**src/rtl/link_tx_scheduler.sv**
```systemverilog
// Serial link transmit scheduler: trains the link with BC comma frames, then
// round-robin multiplexes four 8-bit lanes onto a 2-bit serial lane.
module link_tx_scheduler #(
    parameter int N_TRAIN     = 4,
    parameter int SYNC_PERIOD = 16
) (
    input  logic        clk16,
    input  logic        reset16,
    input  logic [3:0]  req,
    input  logic [31:0] data_in,
    output logic [3:0]  gnt,
    output logic [1:0]  serial,
    output logic        frame_start,
    output logic        link_active,
    output logic [7:0]  drop_cnt,
    output logic        fsm_state
);

    localparam int TW = (N_TRAIN > 1) ? $clog2(N_TRAIN) : 1;
    localparam int SW = (SYNC_PERIOD > 1) ? $clog2(SYNC_PERIOD) : 1;
    localparam logic [TW-1:0] TRAIN_LAST = TW'(N_TRAIN - 1);
    localparam logic [SW-1:0] SYNC_LAST  = SW'(SYNC_PERIOD - 1);
    localparam logic [7:0]    COMMA      = 8'hBC;

    typedef enum logic {TRAIN = 1'b0, RUN = 1'b1} state_t;

    state_t        state;
    logic [1:0]    slot;
    logic [7:0]    sh;
    logic [TW-1:0] train_cnt;
    logic [SW-1:0] sync_cnt;
    logic [1:0]    ptr;

    logic          arb_slot;
    logic          arb_valid;
    logic          take;
    logic [1:0]    arb_lane;
    logic [1:0]    cand;
    logic [7:0]    lane_word;
    logic [7:0]    next_word;

    // Round-robin search starts just after the last winner; ptr itself is checked last.
    always_comb begin
        arb_valid = 1'b0;
        arb_lane  = ptr;
        cand      = ptr;
        for (int i = 1; i <= 4; i++) begin
            cand = ptr + 2'(i);
            if (!arb_valid && req[cand]) begin
                arb_valid = 1'b1;
                arb_lane  = cand;
            end
        end
    end

    always_comb begin
        arb_slot  = (slot == 2'd3) &&
                    ((state == TRAIN) ? (train_cnt == TRAIN_LAST) : (sync_cnt != SYNC_LAST));
        take      = reset16 && arb_slot && arb_valid;
        lane_word = data_in[{arb_lane, 3'b000} +: 8];
        next_word = take ? lane_word : COMMA;
        gnt       = take ? (4'b0001 << arb_lane) : 4'b0000;
    end

    assign serial      = sh[7:6];
    assign frame_start = (slot == 2'd0);
    assign link_active = (state == RUN);
    assign fsm_state   = state;

    always_ff @(posedge clk16) begin
        if (!reset16) begin
            slot      <= 2'd0;
            sh        <= COMMA;
            state     <= TRAIN;
            train_cnt <= '0;
            sync_cnt  <= '0;
            ptr       <= 2'd3;
            drop_cnt  <= 8'd0;
        end else begin
            slot <= slot + 2'd1;
            if (slot == 2'd3) begin
                sh <= next_word;
                if (take) begin
                    ptr <= arb_lane;
                    // A granted comma is still sent; the receiver will swallow it.
                    if (lane_word == COMMA && drop_cnt != 8'hFF) begin
                        drop_cnt <= drop_cnt + 8'd1;
                    end
                end
                if (state == TRAIN) begin
                    train_cnt <= train_cnt + TW'(1);
                    if (train_cnt == TRAIN_LAST) begin
                        state    <= RUN;
                        sync_cnt <= '0;
                    end
                end else begin
                    if (sync_cnt == SYNC_LAST) begin
                        sync_cnt <= '0;
                    end else begin
                        sync_cnt <= sync_cnt + SW'(1);
                    end
                end
            end else begin
                sh <= {sh[5:0], 2'b00};
            end
        end
    end

endmodule

```
**config.mk**
```make
export PLATFORM = ihp-sg13g2
export DESIGN_NAME = link_tx_scheduler
export DESIGN_NICKNAME = d
export VERILOG_FILES = /design/src/rtl/link_tx_scheduler.sv
export SDC_FILE = /design/constraint.sdc
export NUM_CORES = 1
export LEC_CHECK = 0
export ABC_CLOCK_PERIOD_IN_PS = 2000
export BUFFER_PORTS_ARGS = -buffer_cell sg13g2_buf_2
export CAP_MARGIN = 15
export CORE_MARGIN = 22
export CORE_UTILIZATION = 40
export DETAILED_ROUTE_END_ITERATION = 10
export GPL_ROUTABILITY_DRIVEN = 1
export HOLD_SLACK_MARGIN = 0.12
export SYNTH_ARGS = -nofsm -noshare
export SYNTH_HDL_FRONTEND = slang
export SYNTH_SLANG_ARGS = --single-unit
export TNS_END_PERCENT = 10
```
**constraint.sdc**
```tcl
create_clock -name clk16 -period 2 [get_ports clk16]
set_input_delay 0 -clock clk16 [delete_from_list [all_inputs] [get_ports clk16]]
set_output_delay 0 -clock clk16 [all_outputs]
set_load 0.02 [all_outputs]
```
==> flow_metrics.env, run 1 <==
export IMPL_fin_nets=306
export IMPL_yosysMostFrequentCell="dfrbpq_1"
export IMPL_insertedDiodeCount=0
export IMPL_crit_arrival_ps=1900
export IMPL_synth_cell_type_count=33
export IMPL_synth_area_top_cells="dfrbpq_1 (44%), mux4_1 (8.9%), nor2_1 (5.6%)"
export IMPL_setup_viol=0
export IMPL_synth_commonest_cells="dfrbpq_1 (27), nor2_1 (23), inv_1 (19), nand2_1 (12), and2_1 (11)"
export IMPL_tap_cells=0
export IMPL_grt_overflow=0
export IMPL_syn_area_mm2=0.00299
export IMPL_synth_warnings=1
export IMPL_antenna_found_initial=0
export IMPL_fmax_ghz=0.550
export IMPL_finalMaxSlewViolations=0
export IMPL_cts_buffer_depth=2
export IMPL_grt_first_pass_wirelength_um=9400
export IMPL_worst_slack_ps=183
export IMPL_drt_antenna_violating_nets=0
export IMPL_cts_buffers=5
export IMPL_grt_max_degree=9
export IMPL_hold_path_class="in2reg"
export IMPL_post_layout_nonfiller_instances=267
export IMPL_slew_headroom=0.884
export IMPL_yosys_area_top_type="dfrbpq_1"
export IMPL_start_util=0.418
export IMPL_end_kind="flop"
export IMPL_clock_skew_final_ps=4.70
export IMPL_vias_per_cell=5.31
export IMPL_netlist_area_leader_share=0.443
export IMPL_worst_slew_pin_slew_ps=291
export IMPL_peakVddDrop_uv=1220
export IMPL_cts_tree="built"
export IMPL_place_ws_ps=191
export IMPL_port_buffers=54
export IMPL_vias=1418
export IMPL_drt_iter0_drc=44
export IMPL_synth_cells=182
export IMPL_place_gp_congestion=0.543
export IMPL_grt_pass1_vias=1515
export IMPL_wl_metal2_um=3400
export IMPL_fp_dieW_um=130
export IMPL_worst_hold_slack_ps=154
export IMPL_clk_insertion_delay_late_ps=200
export IMPL_route_metal3_wl_um=2540
export IMPL_drcViolationCount=0
export IMPL_powerDensity_mw_per_mm2=281
export IMPL_place_hpwl_um=4960
export IMPL_syn2layout_area_growth_pct=23.7
export IMPL_post_cts_repair_setup_buffers=0
export IMPL_clock_sinks=27
export IMPL_clk_pin_slew_worst_paths_ps=50
export IMPL_fin_crit_ps=1820
export IMPL_die_area_mm2=0.0170
export IMPL_placed_cells_incl_taps=260
export IMPL_syn_area_per_cell_um2=16.4
export IMPL_start_kind="flop"
export IMPL_fp_row_count=22
export IMPL_p_total_mw=1.04
export IMPL_maxCapViolations=0
export IMPL_io_pins=55
export IMPL_setup_tns_ps=0
export IMPL_cts_max_level=2
export IMPL_die_y_um=130
export IMPL_drt_pre_antenna_iters=4
export IMPL_status="complete, no violations"
export IMPL_drv_fanout=0
export IMPL_grt_usage=0.0488
export IMPL_ys_seq_area_frac=0.443
export IMPL_power_leakage_nw=228
export IMPL_hold_viol_final=0
export IMPL_cp_data_required_time_ps=2080
export IMPL_rsz0062_at_grt="false"
export IMPL_fp_coreArea_mm2=0.00715
export IMPL_wire_per_inst_um=22.3
export IMPL_layout_drive_gt1_share=0.240
export IMPL_finalWirelength_um=5950
export IMPL_finalCritPeriodShare=0.909
export IMPL_wl_metal4_um=12
export IMPL_cp_max_fo=7
export IMPL_path_class="reg2reg"
export IMPL_ys_flop_type="dfrbpq_1"
export IMPL_cts_root_buffer_cell="buf_4"
export IMPL_ys_seq_elements=27
==> power by group <==
group          internal [mW]  total (mW)  switching (mW)
clock network         0.0940       0.207           0.113
registers              0.728       0.731         0.00302
logic                 0.0532       0.102          0.0485
total                  0.875        1.04           0.164
==> layer usage <==
metal / vias up / GRT usage / share of wire
Metal1: 797 / - / -
Metal2: 615 / 0.127 / 0.57
Metal3: 6 / 0.0748 / 0.43
Metal4: 0 / 0 / 0.0020
Metal5: - / 0 / 0
==> sequential cells by signal (all words and copies together), names as in the netlist <==
register	count
drop_cnt	8
sh	8
sync_cnt	4
ptr	2
slot	2
train_cnt	2
fsm_state	1
==> worst paths after layout <==
check              start          end  slack [ps]  cells past startpoint
min          data_in[11]        sh[3]         150                      4
min reg2reg        sh[3]        sh[5]         280                      2
max               ptr[1]  drop_cnt[2]         180                      9
max reg2reg       ptr[1]  drop_cnt[2]         180                      9
==> cells in the final DEF (no fill, tap or decap), types with 3 or more instances in the layout <==
cell      netlist  layout
nand3b_1        3       3
xnor2_1         3       3
nand2b_1        5       5
o21ai_1         6       6
nand4_1         4       4
nor2_1         23      23
nand2_1        12      12
nor3_1          6       6
and2_1         11      11
a21o_1          4       4
a22oi_1         6       6
inv_1          19      20
mux4_1          7       7
buf_4           2       5
a21oi_1         9       9
nand3_1         6       6
tiehi           1      27
buf_2           1      54
mux2_1          3       3
buf_1           5       8
dfrbpq_1       27      27
a221oi_1        3       3
==> cell families after synthesis <==
group	after synthesis	synth area share
AO/OA/AOI/OAI	28	0.0989
XOR/XNOR	3	0.0146
buffers and inverters	29	0.0753
flip-flops	27	0.443
multiplexers	10	0.107
other	1	0.00243
AND/OR/NAND/NOR	84	0.259
==> critical path: stages (launching register included) <==
cell and delay, ps:
dfrbpq_1 230, nor2_1 110, nand2_1 110, nand3_1 60, buf_1 180, mux4_1 290, nor3_2 170, and4_1 280
nand3_1 120, mux2_1 150
==> stage by stage <==
step	utilization	cell area, um2
floorplan	-	3180
global placement	0.504	3600
detailed placement	0.504	3600
CTS	0.518	3700
global route	0.518	3700
finish	0.518	3700
==> area by class of cell <==
type                       count  area (um2)
timing repair buffer          63         564
inverter                      19         103
tie                           27         196
multi-input combinational    125        1430
sequential                    27        1320
fill                         442        3450
clock inverter                 1        5.44
clock buffer                   5        72.6
==> timing repair <==
action | 4_1_cts | 5_1_grt
setup endpoints to repair | 0 | 0
gates resized for setup | 0 | 0
hold buffers | 1 | 0
hold endpoints to repair | 4 | 0
Note: power is estimated with default switching activity, not from simulation.
==> run 2: changes to the inputs <==
--- a/config.mk
+++ b/config.mk
@@ -13,6 +13,7 @@
 export DETAILED_ROUTE_END_ITERATION = 10
 export GPL_ROUTABILITY_DRIVEN = 1
 export HOLD_SLACK_MARGIN = 0.12
+export PLACE_DENSITY = 0.61
 export SYNTH_ARGS = -nofsm -noshare
 export SYNTH_HDL_FRONTEND = slang
 export SYNTH_SLANG_ARGS = --single-unit
==> flow_metrics.env, run 2 (synthesis results as in run 1) <==
export IMPL_insertedDiodeCount=0
export IMPL_crit_arrival_ps=1900
export IMPL_worst_hold_slack_ps=165
export IMPL_die_y_um=130
export IMPL_cp_data_required_time_ps=2080
export IMPL_metal3_usage=0.0772
export IMPL_end_kind="flop"
export IMPL_reg2reg_from="ptr[1]"
export IMPL_cts_root_buffer_cell="buf_4"
export IMPL_cts_tree="built"
export IMPL_drcViolationCount=0
export IMPL_syn2layout_area_growth_pct=24.0
export IMPL_r2r_end="drop_cnt[2]"
export IMPL_ctsResizeCount=0
export IMPL_r2r_cells=9
export IMPL_tap_cells=0
export IMPL_place_gp_congestion=0.538
export IMPL_place_ws_ps=215
export IMPL_vias_per_cell=5.26
export IMPL_holdPathStages=4
export IMPL_grt_overflow=0
export IMPL_fp_row_count=22
export IMPL_start_util=0.418
export IMPL_clock_skew_final_ps=4.55
export IMPL_vias=1409
export IMPL_drv_fanout=0
export IMPL_hold_path_class="in2reg"
export IMPL_worst_slack_ps=180
export IMPL_wire_per_inst_um=22.3
export IMPL_peakVddDrop_uv=2560
export IMPL_worst_slew_pin_slew_ps=260
export IMPL_layout_drive_gt1_share=0.239
export IMPL_finalCritPeriodShare=0.910
export IMPL_fin_crit_ps=1820
export IMPL_rsz0062_at_grt="false"
export IMPL_hold_viol_final=0
export IMPL_slew_headroom=0.896
export IMPL_maxCapViolations=0
export IMPL_clk_insertion_delay_late_ps=190
export IMPL_fp_dieW_um=130
export IMPL_setup_viol=0
export IMPL_drt_iter0_drc=50
export IMPL_powerDensity_mw_per_mm2=279
export IMPL_grt_max_degree=9
export IMPL_antenna_found_initial=0
export IMPL_cts_hold_buf=1
export IMPL_die_area_mm2=0.0170
export IMPL_drt_pre_antenna_iters=4
export IMPL_post_cts_repair_setup_buffers=0
export IMPL_fp_coreArea_mm2=0.00715
export IMPL_io_pins=55
export IMPL_finalMaxSlewViolations=0
export IMPL_cp_max_fo=7
export IMPL_ff2ff_setup_slack_ps=180
export IMPL_status="complete, no violations"
export IMPL_cts_buffer_depth=2
export IMPL_grt_usage=0.0496
export IMPL_start_kind="flop"
export IMPL_min_delay_start="data_in[5]"
export IMPL_finalWirelength_um=5980
export IMPL_path_class="reg2reg"
export IMPL_power_leakage_nw=228
export IMPL_top_usage_layer="Metal2"
export IMPL_fin_nets=307
export IMPL_metal2_usage=0.127
export IMPL_setup_tns_ps=0
export IMPL_cts_buffers=5
export IMPL_grt_first_pass_wirelength_um=9480
export IMPL_top_regs="drop_cnt: 8 flops, sh: 8 flops, sync_cnt: 4 flops"
export IMPL_final_common_cell="buf_2"
export IMPL_port_buffers=54
export IMPL_clk_pin_slew_worst_paths_ps=50
export IMPL_grt_use_metal4=0
export IMPL_clock_sinks=27
export IMPL_hold_end="sh[5]"
export IMPL_cts_max_level=2
export IMPL_drt_antenna_violating_nets=0
export IMPL_grt_pass1_vias=1528
export IMPL_final_cell_mix="buf_2 (54), dfrbpq_1 (27), tiehi (27), nor2_1 (23), inv_1 (20)"
export IMPL_place_hpwl_um=5010
export IMPL_fmax_ghz=0.550
[run 2: cell count changes in the layout (fill, tap and decap cells not counted)]
| cell | delta |
|---|---|
| buf_1 | +1 |
[run 2: per-stage QoR]
step | utilization | area, um2 | cells | total power, mW
6_report | 0.519 | 3710 | 268 | 1.03
5_1_grt | 0.519 | 3710 | 268 | 1.08
4_1_cts | 0.519 | 3710 | 268 | 1.04
3_5_place_dp | 0.505 | 3610 | 261 | 0.842
3_3_place_gp | 0.505 | 3610 | 261 | 0.841
2_1_floorplan | - | 3180 | 208 | 0.805
[run 2: area by class of cell]
cell class	count	area, um2
inverters	19	103
multi-input cells	125	1430
fillers	435	3440
clock buffers	5	72.6
repair buffers	64	572
flip-flops and latches	27	1320
tie cells	27	196
clock inverters	1	5.44
[run 2: worst max-delay path, stage by stage (launching register included)]
cell	delay [ps]
dfrbpq_1	240
nor2_1	110
nand2_1	110
nand3_1	60
buf_1	180
mux4_1	290
nor3_2	160
and4_1	280
nand3_1	120
mux2_1	150
[run 2: layer usage]
metal   up-vias  wire (um)
Metal1      803          -
Metal2      602       3370
Metal3        4       2600
Metal4        0         11
Metal5        -          0
[run 2: worst max-delay path by stage]
stage,endpoint,slack (ps),startpoint,depth (start not counted)
after floorplan,drop_cnt[2],360,ptr[1],10
after detailed placement,drop_cnt[2],210,ptr[1],10
after CTS,drop_cnt[2],200,ptr[1],10
after global routing,drop_cnt[2],40,ptr[1],10
final,drop_cnt[2],180,ptr[1],9
after global placement,drop_cnt[2],240,ptr[1],9
[run 2: report_power, final]
group          internal [mW]  total, mW  switching, mW
Combinational         0.0534      0.102         0.0489
Clock                 0.0939      0.201          0.107
Sequential             0.728      0.731        0.00308
==> run 3: changes to the inputs <==
--- a/config.mk
+++ b/config.mk
@@ -9,11 +9,11 @@
 export BUFFER_PORTS_ARGS = -buffer_cell sg13g2_buf_2
 export CAP_MARGIN = 15
 export CORE_MARGIN = 22
-export CORE_UTILIZATION = 40
+export CORE_UTILIZATION = 53
 export DETAILED_ROUTE_END_ITERATION = 10
 export GPL_ROUTABILITY_DRIVEN = 1
 export HOLD_SLACK_MARGIN = 0.12
-export PLACE_DENSITY = 0.61
+export PLACE_DENSITY = 0.79
 export SYNTH_ARGS = -nofsm -noshare
 export SYNTH_HDL_FRONTEND = slang
 export SYNTH_SLANG_ARGS = --single-unit
==> flow_metrics.env, run 3 (synthesis results as in run 1) <==
export IMPL_setup_tns_ps=0
export IMPL_setup_viol=0
export IMPL_fin_nets=306
export IMPL_wire_per_inst_um=22.4
export IMPL_cts_hold_buf=1
export IMPL_layout_drive_gt1_share=0.240
export IMPL_crit_top_cell="nand3_1"
export IMPL_path_cells="nor2_1 > nand2_1 > nand3_1 > buf_1 > mux4_1 > nor3_2 > and4_1 > nand3_1 > mux2_1"
export IMPL_place_hpwl_um=5080
export IMPL_antenna_found_initial=0
export IMPL_rsz0062_at_grt="false"
export IMPL_post_cts_repair_setup_buffers=0
export IMPL_final_common_cell="buf_2"
export IMPL_drcViolationCount=0
export IMPL_grt_usage=0.0605
export IMPL_peakVddDrop_uv=2850
export IMPL_finalMaxSlewViolations=0
export IMPL_status="complete, no violations"
export IMPL_worst_slew_pin_slew_ps=236
export IMPL_worstPathBufferInverterCount=1
export IMPL_maxCapViolations=0
export IMPL_fillers=267
export IMPL_drv_fanout=0
export IMPL_cts_root_buffer_cell="buf_4"
export IMPL_slowest_stage="mux4_1"
export IMPL_die_y_um=119
export IMPL_drt_pre_antenna_iters=4
export IMPL_clk_pin_slew_worst_paths_ps=50
export IMPL_fmax_ghz=0.541
export IMPL_cpPeakStageDelay_ps=290
export IMPL_routed_top_layer="Metal4"
export IMPL_finalCritPeriodShare=0.924
export IMPL_syn2layout_area_growth_pct=23.7
export IMPL_cp_data_required_time_ps=2080
export IMPL_grt_overflow=0
export IMPL_die_area_mm2=0.0142
export IMPL_drt_antenna_violating_nets=0
export IMPL_fp_dieW_um=119
export IMPL_cts_tree="built"
export IMPL_stdcell_area_mm2=0.00370
export IMPL_fp_row_count=19
export IMPL_slew_headroom=0.906
export IMPL_clock_skew_final_ps=5.26
export IMPL_place_gp_congestion=0.547
export IMPL_cp_top_family="simple AND/OR/NAND/NOR gates"
export IMPL_ctsResizeCount=0
export IMPL_route_metal3_wl_um=2330
export IMPL_grt_pass1_vias=1533
export IMPL_fp_coreArea_mm2=0.00538
export IMPL_tap_cells=0
export IMPL_cp_max_fo=7
export IMPL_io_pins=55
export IMPL_placed_cell_area_mm2=0.00360
export IMPL_post_layout_nonfiller_instances=267
export IMPL_start_kind="flop"
export IMPL_start_util=0.556
export IMPL_end_kind="flop"
export IMPL_cts_buffer_depth=2
export IMPL_insertedDiodeCount=0
export IMPL_clk_insertion_delay_late_ps=200
export IMPL_cts_max_level=2
export IMPL_placed_cells_incl_taps=260
export IMPL_cts_buffers=5
export IMPL_fin_crit_ps=1850
export IMPL_hold_viol_final=0
export IMPL_clock_sinks=27
export IMPL_grt_first_pass_wirelength_um=9440
export IMPL_top_regs="drop_cnt: 8 flops, sh: 8 flops, sync_cnt: 4 flops"
export IMPL_wl_metal4_um=57
export IMPL_wl_metal2_um=3600
export IMPL_min_delay_start="data_in[27]"
export IMPL_p_total_mw=1.04
export IMPL_finalWirelength_um=5990
export IMPL_crit_arrival_ps=1930
export IMPL_final_cell_mix="buf_2 (54), dfrbpq_1 (27), tiehi (27), nor2_1 (23), inv_1 (20)"
export IMPL_hold_path_class="in2reg"
export IMPL_powerDensity_mw_per_mm2=280
export IMPL_drt_iter0_drc=109
export IMPL_port_buffers=54
export IMPL_vias_per_cell=5.46
export IMPL_path_class="reg2reg"
export IMPL_power_leakage_nw=123
export IMPL_crit_start="ptr[1]"
export IMPL_reg2reg_from="ptr[1]"
export IMPL_vias=1457
export IMPL_grt_max_degree=9
[run 3: metrics by stage]
step | worst slack [ps] | hold slack (ps) | util
after CTS | 159 | 145 | 0.688
after floorplan | 360 | 65.4 | -
after global routing | 25.2 | 161 | 0.688
after detailed placement | 167 | 227 | 0.670
after global placement | 211 | 220 | 0.670
final | 151 | 150 | 0.688
[run 3: power by group]
group / switching (mW) / internal, mW
combinational: 0.0497 / 0.0532
clock: 0.108 / 0.0939
sequential: 0.00350 / 0.728
total: 0.162 / 0.875
[run 3: worst paths after layout]
kind,to,slack (ps),cells past startpoint
setup / recovery,drop_cnt[2],150,9
hold / removal,sh[3],150,4
setup reg to reg,drop_cnt[2],150,9
hold reg to reg,sh[7],280,2
[run 3: layout make-up]
class                   count  area (um2)  share of cell area
flip-flops and latches     27        1320               0.358
repair buffers             63         564               0.153
multi-input cells         125        1430               0.388
clock buffers               5        72.6              0.0196
inverters                  19         103              0.0280
clock inverters             1        5.44             0.00147
tie cells                  27         196              0.0530
[run 3: per-layer routing]
layer	up-vias	GRT usage
Metal1	798	-
Metal2	643	0.163
Metal3	16	0.0888
Metal4	0	0
Metal5	-	0
[run 3: worst reg2reg max path, stage delays in order, from the launching register on]
cell	delay (ps)
dfrbpq_1	230
nor2_1	100
nand2_1	120
nand3_1	70
buf_1	180
mux4_1	290
nor3_2	180
and4_1	290
nand3_1	130
mux2_1	150
